===== config.mk =====
export PLATFORM = ihp-sg13g2
export DESIGN_NAME = alu_rr_arbiter
export DESIGN_NICKNAME = d
export VERILOG_FILES = /design/src/rtl/alu_rr_arbiter.sv
export SDC_FILE = /design/constraint.sdc
export NUM_CORES = 1
export LEC_CHECK = 0
export ABC_AREA = 1
export BUFFER_PORTS_ARGS = -buffer_cell sg13g2_buf_2
export CAP_MARGIN = 20
export CORE_ASPECT_RATIO = 1.4
export CORE_MARGIN = 30
export CORE_UTILIZATION = 37
export DETAILED_ROUTE_END_ITERATION = 16
export PLACE_DENSITY_LB_ADDON = 0.12
export SETUP_SLACK_MARGIN = 0.02
export SYNTH_ARGS = -nofsm -noshare
export SYNTH_HDL_FRONTEND = slang
export SYNTH_SLANG_ARGS = --single-unit

===== constraint.sdc =====
create_clock -name clk -period 0.9 [get_ports clk]
set_clock_uncertainty 0.05 [all_clocks]
set_input_delay 0 -clock clk [delete_from_list [all_inputs] [get_ports clk]]
set_output_delay 0 -clock clk [all_outputs]
set_load 0.02 [all_outputs]

===== src/rtl/alu_rr_arbiter.sv =====
// rtl/alu_rr_arbiter.sv - round-robin arbiter sharing one external ALU between two requesters
module alu_rr_arbiter #(
    parameter int XLEN = 64,
    parameter int ILEN = 32
) (
    input  logic            clk,
    input  logic            rst,
    input  logic            req0_valid,
    output logic            req0_ready,
    input  logic [XLEN-1:0] req0_a,
    input  logic [XLEN-1:0] req0_b,
    input  logic [ILEN-1:0] req0_instr,
    input  logic            req1_valid,
    output logic            req1_ready,
    input  logic [XLEN-1:0] req1_a,
    input  logic [XLEN-1:0] req1_b,
    input  logic [ILEN-1:0] req1_instr,
    output logic [XLEN-1:0] alu_a,
    output logic [XLEN-1:0] alu_b,
    output logic [ILEN-1:0] alu_instr,
    input  logic [XLEN-1:0] alu_out,
    output logic            resp_valid,
    input  logic            resp_ready,
    output logic            resp_id,
    output logic [XLEN-1:0] resp_data
);

    logic last_grant;
    logic can_issue;
    logic grant0;
    logic grant1;
    logic xfer;

    // Round-robin grant: issue only when the result register can take a new value
    always_comb begin
        can_issue = !resp_valid || resp_ready;
        grant0    = 1'b0;
        grant1    = 1'b0;
        if (!rst && can_issue) begin
            if (req0_valid && req1_valid) begin
                if (last_grant) begin
                    grant0 = 1'b1;
                end else begin
                    grant1 = 1'b1;
                end
            end else if (req0_valid) begin
                grant0 = 1'b1;
            end else if (req1_valid) begin
                grant1 = 1'b1;
            end
        end
        xfer       = grant0 || grant1;
        req0_ready = grant0;
        req1_ready = grant1;
    end

    // Steer the granted requester onto the ALU; idle bus is all zeros
    always_comb begin
        alu_a     = '0;
        alu_b     = '0;
        alu_instr = '0;
        if (grant0) begin
            alu_a     = req0_a;
            alu_b     = req0_b;
            alu_instr = req0_instr;
        end else if (grant1) begin
            alu_a     = req1_a;
            alu_b     = req1_b;
            alu_instr = req1_instr;
        end
    end

    // Result register and priority pointer; a new result may replace one being drained
    always_ff @(posedge clk) begin
        if (rst) begin
            resp_valid <= 1'b0;
            resp_id    <= 1'b0;
            resp_data  <= '0;
            last_grant <= 1'b1;
        end else if (xfer) begin
            resp_valid <= 1'b1;
            resp_id    <= grant1;
            resp_data  <= alu_out;
            last_grant <= grant1;
        end else if (resp_valid && resp_ready) begin
            resp_valid <= 1'b0;
        end
    end

endmodule


==> results.txt, run 1 <==
The share of the clock period used by the worst path after layout is 144%. The master cell of the clock root buffer is sg13g2_buf_8. In this run, the number of DRC markers left after iteration 0 of detailed routing was 702.

The floorplan step set the die width to 205 µm. The tools report the maximum VDD drop as 0.0123 V. Entering global routing, the biggest net connects 17 pins.

The transition time at the pin with the least slew margin is 171 ps, and the mean instance size in the synthesized netlist is 11.5 µm². For this run, design rule violations remaining after detail routing come to 0. Most numerous cell in the Yosys netlist: sg13g2_inv_1. The setup slack after placement was -522 ps; the die height was 263 µm.

Along the worst path, the maximum fanout reaches 8. The logs give 28.8 mm for the Metal3 layer wire length in the routed design and 0.795 for the weighted congestion at the end of routability-driven global placement. TritonCTS created 17 clock buffers.

The logs give 2 for the worst-case clock buffer depth and 0.772 GHz for the achievable clock frequency. The power per cell area was 573 mW/mm². Setup violations remaining at the end of the flow were counted as 228. Across all hold checks on the routed design, the worst slack comes to 181 ps. Path type of the worst setup path: flip-flop to primary output.

The final reports fail on max-fanout violations, negative setup slack. The post-route antenna net violation count is 0, and the tapcell count is 0. The total area inside the core boundary comes to 0.0290 mm². The synthesized instance count was 951. The run gives 28.7 mm as the Metal2 wire length. For the max-fanout violation count, the log shows 1. STA classifies the critical path startpoint as a flip-flop.

The fraction of final layout cells sized beyond drive strength 1 is 48.3%, and the number of placement rows is 53. Synthesis instantiated 20 different standard cells from the library. Among all flip-flop cells after synthesis, the most frequent one is sg13g2_dfrbpq_1. The worst pin sits at a relative slew slack of 93.2%. In this run, synthesis produced a sequential element count of 67. Counting the fill cells in the layout gives 1315. The clock sink count is 67.

For the worst-skew pair, the clock arrives at the later sink with an insertion delay of 290 ps. The number of iterations in the first detailed-routing pass is 4. Dividing the detail-routed via count by the number of cells gives 5.13.

Setup repair after global routing could not meet its margin everywhere. For the initial antenna violation count, the log shows 0. The tool flagged a number of max-cap violations equal to 0.

Yosys attributes the largest share of cell area to sg13g2_dfrbpq_1 (30%), sg13g2_nand2_1 (15%), sg13g2_o21ai_1 (13%). By count the netlist is led by sg13g2_inv_1 (229), sg13g2_nand2_1 (226), sg13g2_o21ai_1 (161), sg13g2_dfrbpq_1 (67), sg13g2_nand3_1 (65). For this run, the register share of the synthesized area comes to 30.0%. The run gives 37.6% as the initial core utilization. The worst setup path is captured at a primary output. The die covers 0.0540 mm². The first global-routing pass estimated 81.1 mm of wire.

The via count of the first global-routing pass came out at 8625. Number of warnings printed during yosys synthesis: 1. The number of antenna diodes in the final layout is 0.

The maximum level of the CTS H-tree is 4. The HPWL after detailed placement is 54.1 mm. In this run the tool buffered the top-level ports with 616 buffer cells. TritonCTS built the clock tree. The share of synthesized area in the top cell type comes to 30.0%.

Compared with the post-synthesis result, the final layout area differs by 96.3%. The routed layout has 9264 vias. The final hold violation count is 0, and the minimum setup slack in the final design is -396 ps. The logs give 0.0109 mm² for the mapped cell area and 12.3 mW for the sum of internal, switching and leakage power. The Metal4 wire length was 4.97 mm; the post-detailed-route wirelength per cell was 34.9 µm.

The sum of overflow across all layers after global routing was 0. Summed over all cells, the static leakage comes to 722 nW. Global routing consumed, over all layers together, 14.5% of the routing resources. In this run the count of I/O pins placed on the die edge is 617.

The clock transition at the register clock pins on the worst setup and hold paths after CTS was 30 ps. The run finished, with violations left. For the worst setup path, the data required time is 850 ps. For this block, the routed nets add up to 63.1 mm of wire. The arrival time at the worst endpoint was 1250 ps. The final layout contains 2183 nets. The shortest clock period the worst path allows after layout was 1300 ps. The number of slew-limit violations in the final report was 0.

Type of the tightest min-delay check: input pin to primary output. The largest area contributor in the synthesized netlist is sg13g2_dfrbpq_1.
-- metrics by stage --
step                area (µm²)  TNS, ps  instances  utilization, %
floorplan                11400    -1960       1017               -
global route             21400   -84060       1805            73.8
finish                   21400   -66330       1805            73.8
detailed placement       17600   -29970       1694            60.5
CTS                      21000   -67850       1802            72.3
global placement         17500   -13320       1690            60.4
-- final cells by class --
cell class              instances  area [µm²]  area share (%)
repair buffers                822       10100            47.3
multi-input cells             588        5430            25.3
flip-flops and latches         67        3290            15.3
inverters                     231        1280            5.96
clock buffers                  17         749            3.49
tie cells                      67         486            2.27
clock inverters                13        70.8           0.330
-- kinds of logic (layout without fill, tap and decap cells) --
kind of cell           after synthesis  in the layout  synth area share (%)
AO/OA/AOI/OAI                      165            165                  13.7
buffers and inverters              295           1083                  22.3
flip-flops                          67             67                  30.0
other                                1             67                0.0664
AND/OR/NAND/NOR                    423            423                  33.8
-- per-layer routing --
layer / share of wire [%] / vias to the layer above / GRT usage [%]
Metal4: 7.9 / 30 / 1.42
Metal2: 46 / 4280 / 34.2
Metal3: 46 / 448 / 23.4
Metal1: - / 4506 / -
Metal5: 0.83 / - / 0.234
-- path summary, 6_finish.rpt --
check	endpoint	depth (start not counted)	slack (ps)	from
max	alu_a[24]	10	-400	resp_valid
min	alu_a[19]	4	180	req1_a[19]
max reg2reg	resp_data[33]	11	-250	last_grant
min reg2reg	resp_id	2	270	resp_id
-- where the power goes --
group	switching [mW]	total, mW	internal (mW)
clock	1.12	3.82	2.70
combinational	1.91	4.01	2.10
sequential	0.0848	4.45	4.37
total	3.12	12.3	9.17
-- flip-flops by register name, indices dropped and copies added (netlist names) --
register,count
last_grant,1
resp_valid,1
resp_data,64
resp_id,1
-- worst max-delay path, stage by stage, from the launching register on --
cell             delay, ps
sg13g2_dfrbpq_2        180
sg13g2_a21oi_2          90
sg13g2_nand2_2          90
sg13g2_inv_4            50
sg13g2_buf_8            80
sg13g2_buf_16           70
sg13g2_buf_16           70
sg13g2_buf_16           70
sg13g2_nand2_1          70
sg13g2_o21ai_1          60
sg13g2_buf_2           130
-- cells in the final DEF, fill, tap and decap left out, types with 2 or more instances in the layout --
cell / n
sg13g2_a21oi_2: 3
sg13g2_buf_1: 24
sg13g2_buf_16: 55
sg13g2_buf_2: 620
sg13g2_buf_4: 25
sg13g2_buf_8: 49
sg13g2_dfrbpq_1: 65
sg13g2_dfrbpq_2: 2
sg13g2_dlygate4sd3_1: 66
sg13g2_inv_1: 240
sg13g2_inv_2: 2
sg13g2_nand2_1: 165
sg13g2_nand2_2: 64
sg13g2_nand2b_1: 15
sg13g2_nand2b_2: 49
sg13g2_nand3_1: 65
sg13g2_nor2b_1: 64
sg13g2_o21ai_1: 161
sg13g2_tiehi: 67
-- repair_timing --
action | CTS | global route
setup buffers | 13 | 5
hold endpoints to repair | 66 | 0
gates resized for setup | 171 | 42
pin swaps | 12 | 22
hold buffers | 66 | 0
setup endpoints to repair | 228 | 229
(Power assumes the default switching activity.)
==> run 2: changes to the inputs <==
--- a/config.mk
+++ b/config.mk
@@ -12,6 +12,7 @@
 export CORE_MARGIN = 30
 export CORE_UTILIZATION = 37
 export DETAILED_ROUTE_END_ITERATION = 16
+export MAX_ROUTING_LAYER = Metal4
 export PLACE_DENSITY_LB_ADDON = 0.12
 export SETUP_SLACK_MARGIN = 0.02
 export SYNTH_ARGS = -nofsm -noshare
==> run 2 against run 1 <==
Net effect:
- the run still ends with max-fanout violations, negative setup slack unresolved
- routed wire length grew 0.15%
- count of clock-buffer cells in the layout is the same
- global-route usage grew 5.6 points
- critical path depth is the same
- total power is essentially flat
- utilization is essentially flat
- first-iteration DRC count shrank 1.4%
- worst hold slack gained 3.1 ps
- flip-flop and latch count is the same
- cell count is the same
- critical endpoint is now alu_a[23]
- largest power group unchanged
==> results.txt, run 2 (synthesis gave the netlist of run 1 again) <==
The run finished, with violations left. The checks that failed: max-fanout violations, negative setup slack. The standby leakage power was 723 nW.

The multi-input combinational cells in the finished layout cover a total of 0.00543 mm². The top cell types in the final layout, fill and taps aside, are sg13g2_buf_2 (622), sg13g2_inv_1 (240), sg13g2_nand2_1 (165). The finished cells cover 0.0214 mm². Setup repair after global routing could not meet its margin everywhere.

Adding up every negative setup slack in the final design gives -65760 ps. The count of buffers added on input and output ports is 616. The shortest clock period the worst path allows after layout was 1300 ps; the reg-to-reg setup timing slack was -260 ps. The number of flip-flops in the largest register is 64.

The antenna cell count was 0. The logs give 290 ps for the clock latency on the worst-skew pair and 4 for the maximum level of the CTS H-tree. The congestion estimate from routability-driven global placement came to 1.00. The run gives 1314 as the filler cell count in the final layout.

The routed layout has 9276 vias. The first global-routing pass estimated 81.9 mm of wire. The worst hold path belongs to the class input pin to primary output.

The routed design uses 29.4 mm of Metal3 wire. The initial antenna violation count was 0; the number of standard cells in the final layout excluding fillers was 1805. The first routing iteration left 692 violations. Entering global routing, the biggest net connects 17 pins. The logs give 0.708% for the Metal4 routing resource usage after global routing and 93.2% for the max-slew headroom at the worst pin. Setup violations remaining at the end of the flow were counted as 228. The initial utilization of the core area, before any placement, comes to 37.6%. For this run, the slowest stage of the critical path takes 180 ps. The critical path runs through a total of 10 cells.

The pre-antenna-repair detailed-routing pass consisted of 5 iterations. Slowest stage cell on the critical path: sg13g2_dfrbpq_2. Measured in cells, the most critical reg-to-reg path has a length of 11. The logs give 23.6% for the Metal3 demand-to-capacity share in global routing and 17 for the number of CTS-inserted buffers. The die covers 0.0540 mm². Across the run, the number of max-cap violations was 0.

The share of the clock period used by the worst path after layout works out to 144%. The buffers plus inverters on the worst setup path is 6, and the sum of overflow across all layers after global routing is 0. Traced cell by cell, the critical path runs through a21oi_2, nand2_2, inv_4, buf_8, buf_16, buf_16, buf_16, nand2_2, o21ai_1, buf_2. After clock tree synthesis, the clock-pin slew on the worst setup and hold paths is 30 ps. The endpoint identified for the worst register-to-register timing path is resp_data[33]. The arrival time at the worst endpoint was 1250 ps; the post-detailed-route wirelength per cell was 35.0 µm. The path type of the worst setup path was flip-flop to primary output. Once placement completed, the tool counted placed cells totaling 1694. The logs give 1 for the max-fanout violation count and 0 for the number of slew-limit violations in the final report.

Registers take 0.00329 mm². The startpoint identified for the worst register-to-register timing path is last_grant. Most used routing layer in global routing: Metal2.

Clock tree synthesis found a total of 67 sinks. TritonCTS built the clock tree. The most critical setup path has its endpoint at alu_a[23]. Leaving out fill and tap cells, the most frequent cell in the layout is sg13g2_buf_2. The number of I/O pins came out at 617. The critical path endpoint category was a primary output. Among cell families on the critical path, the largest total delay comes from buffers and inverters. Power per cell area: 574 mW/mm². Ranked by flip-flop count, first place goes to resp_data.

The maximum VDD drop was 0.0123 V; the via count of the first global-routing pass was 8735. Dividing the detail-routed via count by the number of cells gives 5.14. Compared with the post-synthesis result, the final layout area differs by 96.2%. The final design utilization was 73.8%; the minimum setup slack in the final design was -398 ps.

The core box area is 0.0290 mm². In this run the horizontal extent of the chip is 205 µm. After the last flow step, the layout net total stands at 2183. Number of placement rows: 53. The critical path starts at resp_valid. The logs give 0 for the number of remaining DRC errors and 54.1 mm for the HPWL after detailed placement. The run gives 0 as the post-route antenna net violation count. At the worst endpoint, the required time is 850 ps. The placed instances occupy a cell area of 0.0176 mm². Counting stages on the worst path, the most repeated cell is sg13g2_buf_16. In this run the vertical extent of the chip is 263 µm. The fraction of final layout cells sized beyond drive strength 1 was 48.3%. In the global route stage, Metal2 resource usage came out at 34.9%. The worst-case clock buffer depth came out at 2. The total wire length after detailed routing was 63.2 mm; the Metal2 wire length was 30.0 mm. Timing would allow up to 0.770 GHz. Prior to clock tree synthesis, the placed netlist has a worst setup slack of -522 ps. The Metal4 wire length is 3.77 mm, and the maximum fanout encountered on the critical timing path is 8. Across the placement rows, the number of tap cells is 0. At the pin with the least slew margin, the transition time is 170 ps. STA classifies the critical path startpoint as a flip-flop.

The total routing usage reported by global routing is 20.1%, and the final hold violation count is 0. The master cell of the clock root buffer is sg13g2_buf_8.
run 2: cell types whose count changed in the layout (fill, tap and decap cells not counted):
cell          previous run  this run
sg13g2_buf_1            24        23
sg13g2_buf_4            25        24
sg13g2_buf_2           620       622
run 2: cell type report:
type	instances	area share, %
Clock inverter	13	0.330
Inverter	231	5.97
Multi-Input combinational cell	588	25.3
Tie cell	67	2.27
Clock buffer	17	3.49
Timing Repair Buffer	822	47.3
Sequential cell	67	15.3
run 2: how the worst min path moves through the flow:
stage	startpoint	depth (start not counted)	endpoint	slack [ps]
after floorplan	rst	1	resp_valid	6
after global placement	rst	2	resp_valid	100
after detailed placement	rst	2	resp_valid	100
after CTS	rst	8	resp_data[39]	160
after global routing	req1_a[16]	4	alu_a[16]	190
final	req1_a[19]	4	alu_a[19]	180
run 2: per-layer routing:
layer | vias up | share of wire (%)
Metal3 | 405 | 47
Metal5 | - | 0
Metal4 | 0 | 6.0
Metal1 | 4504 | -
Metal2 | 4367 | 47
run 2: per-stage QoR:
| stage | hold slack [ps] | total power, mW |
|---|---|---|
| global placement | 99.3 | 7.72 |
| global route | 192 | 12.7 |
| detailed placement | 103 | 7.76 |
| CTS | 160 | 12.2 |
| floorplan | 5.83 | 6.15 |
| finish | 184 | 12.3 |
run 2: power breakdown:
part	internal [mW]	switching (mW)
clock network	2.70	1.12
logic	2.10	1.92
registers	4.37	0.0853
total	9.17	3.13
run 2: repair_timing:
action / 4_1_cts / 5_1_grt
resized for setup: 171 / 42
hold buffers: 66 / 0
setup endpoints to repair: 228 / 229
setup buffers: 13 / 5
pin swaps: 12 / 22
hold endpoints to repair: 66 / 0
run 2: worst register-to-register path, delay by kind of cell, from the launching register on:
kind	cells	stage delay, ps
buf+inv	6	500
flops	1	200
compound gates	1	60
simple gates	4	230
==> run 3: changes to the inputs <==
--- a/config.mk
+++ b/config.mk
@@ -14,7 +14,7 @@
 export DETAILED_ROUTE_END_ITERATION = 16
 export MAX_ROUTING_LAYER = Metal4
 export PLACE_DENSITY_LB_ADDON = 0.12
-export SETUP_SLACK_MARGIN = 0.02
+export SETUP_SLACK_MARGIN = 0.3
 export SYNTH_ARGS = -nofsm -noshare
 export SYNTH_HDL_FRONTEND = slang
 export SYNTH_SLANG_ARGS = --single-unit
==> run 3 against run 2 <==
Net effect:
- the run still ends with max-fanout violations, negative setup slack unresolved
- combinational power rose by 5%
- non-clock buffer count rose by 13
- worst setup slack got worse by 50 ps
- cell count rose by 0.72%
- maximum frequency fell by 3.7%
- count of clock-buffer cells in the layout did not move
- critical path type unchanged
- highest routed layer unchanged
==> results.txt, run 3 (synthesis gave the netlist of run 1 again) <==
The run finished, with violations left. The checks that failed: max-fanout violations, negative setup slack. Once detailed placement completed, the half-perimeter wirelength came to 53.1 mm. The most numerous cell type found on the critical path is sg13g2_buf_16. Max-cap violations in this run came to 0. The clock latency on the worst-skew pair was 290 ps; the number of setup violations in the final report was 228. Setup repair after global routing could not meet its margin everywhere. The delay of the slowest cell on the worst path works out to 190 ps. TritonCTS built the clock tree. The tightest min-delay check is of the input pin to flip-flop type.

The worst setup path is captured at a primary output. Summed over all nets, the switching power comes to 3.24 mW. Port buffering added 616 buffers. The first global-routing pass estimated 82.5 mm of wire.

Once detail routing completed, the nets flagged for antenna violations numbered 0. The largest individual stage delay along the critical path comes from the cell sg13g2_dfrbpq_2. Internal power: 9.44 mW. In this run, flip-flops and latches consume 36.2% of the power.

The number of buffers and inverters on the critical path is 5. Per report_power, the clock group accounts for 30.6% of the total. In this run, the combinational gates consume 33.2% of the power. The max-fanout violation count is 1, and the maximum fanout encountered on the critical timing path is 8. The tapcell count was 0; the via count of the first global-routing pass was 9120.

For this run, the total global-route usage over all layers was measured as 20.2%. The pre-antenna-repair detailed-routing pass consisted of 4 iterations. On the critical path the largest part of the delay comes from buffers and inverters.

The clock passes through at most 2 buffers. STA classifies the critical path startpoint as a flip-flop. The design draws 12.7 mW. For this run, global-route usage on Metal4 was measured as 0.806%. The finished layout holds 1818 standard cells, fillers aside. The die height works out to 263 µm.

IR analysis of the VDD net gives a maximum drop of 0.00591 V. Data on the critical path is required at its endpoint by 850 ps. The floorplan has 53 rows.

For the achievable clock frequency, the log shows 0.742 GHz. Width of the chip: 205 µm. Headroom to the max-slew limit came out at 93.2%. The total area inside the core boundary comes to 0.0290 mm². The final hold violation count was 0; the weighted congestion at the end of routability-driven global placement was 1.01. The number of flip-flops in the largest register is 64, and the fraction of final layout cells sized beyond drive strength 1 is 47.5%. The run gives -448 ps as the minimum setup slack in the final design. Of the total power, the share spent switching nets is 25.6%. Master cell of the clock root buffer: sg13g2_buf_8. The logs give 0 for the initial antenna violation count and 37.6% for the initial core utilization. resp_data holds more flip-flops than any other register.

Global routing used 33.5% of the available Metal2 tracks. The worst hold margin is 101 ps, and the Metal3 demand-to-capacity share in global routing is 25.1%. 0 antenna diodes ended up in the layout. Summing all multi-input logic gate instances after layout gives 0.00521 mm². Dividing the final minimum period by the clock period gives 150%.

The floorplan step defined a die boundary enclosing 0.0540 mm². Including well taps, the total number of placed cells is 1709. Counting the buffers created by CTS gives 17.

Dividing the detail-routed wire length by the instance count gives 35.8 µm. Metal2 is the most crowded layer. The final route contains 9624 vias. In the routed layout, each cell is associated on average with a via count of 5.29. Data arrives at the worst endpoint at 1300 ps. The DRC marker count from the first detailed-route iteration is 725, and the number of slew-limit violations in the final report is 0.

The clock sink count came out at 67. The critical path goes through inv_2, a21oi_2, nand2_2, buf_8, buf_16, buf_16, o21ai_1, buf_2. After detailed routing, the number of remaining DRC violations is 0. In the final design database the tool counted 2196 nets. Leaving out fill and tap cells, the most frequent cell in the layout is sg13g2_buf_2. For the pin with the worst max-slew slack, the measured transition is 170 ps. Global routing finished with a remaining overflow of 0. In the layout the commonest cells are sg13g2_buf_2 (580), sg13g2_inv_1 (240), sg13g2_nand2_1 (225). Entering global routing, the biggest net connects 17 pins. The H-tree was split into 4 levels. Power spread over the standard cell area amounts to 586 mW/mm². Path type of the worst setup path: flip-flop to primary output.

617 I/O pins were placed. The clock transition at the register clock pins on the worst setup and hold paths after CTS works out to 30 ps. The total wire length after detailed routing was 65.0 mm; the growth of design area from synthesis to finish was 97.9%. The filler cell count in the final layout was 1268.

Counting I/O delays and the setup requirement, the final critical path takes 1350 ps. The logs give 0.00340 mm² for the sequential standard cell area and 729 nW for the standby leakage power.
[run 3: changes by cell type in the layout (fill, tap and decap cells not counted), sizes merged]
cell	before	now
buf	773	786
[run 3: final timing paths]
path / startpoint / to / slack, ps / depth (start not counted)
setup reg to reg: last_grant / resp_data[59] / -350 / 10
setup / recovery: last_grant / alu_instr[17] / -450 / 8
hold reg to reg: resp_data[42] / resp_data[42] / 340 / 4
hold / removal: rst / resp_data[22] / 100 / 6
[run 3: metal layers]
| layer | wire length (µm) | vias up | part of all wire (%) |
|---|---|---|---|
| Metal2 | 31000 | 4629 | 48 |
| Metal4 | 3680 | 0 | 5.7 |
| Metal1 | - | 4530 | - |
| Metal5 | 0 | - | 0 |
| Metal3 | 30300 | 465 | 47 |
[run 3: cell type report]
class / count / share of cell area (%)
timing repair buffer: 835 / 48.2
multi-input combinational: 588 / 24.1
clock buffer: 17 / 3.47
tie: 67 / 2.25
inverter: 231 / 5.95
sequential: 67 / 15.7
clock inverter: 13 / 0.327
[run 3: repair_timing]
item,in CTS,in global routing
resized for setup,30,173
endpoints found under the setup margin,295,295
pin swaps,13,26
hold endpoints to repair,65,0
setup buffers,3,10
hold buffers,66,0
[run 3: through the flow]
| step | setup slack (ps) | cell area (µm²) | util [%] | TNS (ps) |
|---|---|---|---|---|
| 3_3_place_gp | -161 | 17900 | 61.5 | -24250 |
| 6_report | -448 | 21600 | 74.4 | -76510 |
| 3_5_place_dp | -164 | 17900 | 61.5 | -25300 |
| 2_1_floorplan | -39.5 | 12000 | - | -1960 |
| 4_1_cts | -404 | 20100 | 69.1 | -72570 |
| 5_1_grt | -498 | 21600 | 74.4 | -94340 |
[run 3: worst register-to-register path, stage delays in order, from the launching register on]
cell and delay (ps):
sg13g2_dfrbpq_2 190, sg13g2_inv_2 30, sg13g2_a21oi_2 60, sg13g2_nand2_2 130, sg13g2_buf_1 120, sg13g2_buf_8 80
sg13g2_buf_2 110, sg13g2_buf_1 120, sg13g2_nand3_1 70, sg13g2_nand2_1 60, sg13g2_nor2b_1 80
[run 3: power groups by stage]
stage / clock network, mW / logic (mW) / registers, mW
floorplan: 0 / 1.69 / 4.63
global placement: 0 / 3.29 / 4.47
detailed placement: 0 / 3.33 / 4.48
CTS: 3.87 / 3.61 / 4.45
global route: 4.02 / 4.46 / 4.61
finish: 3.88 / 4.21 / 4.60
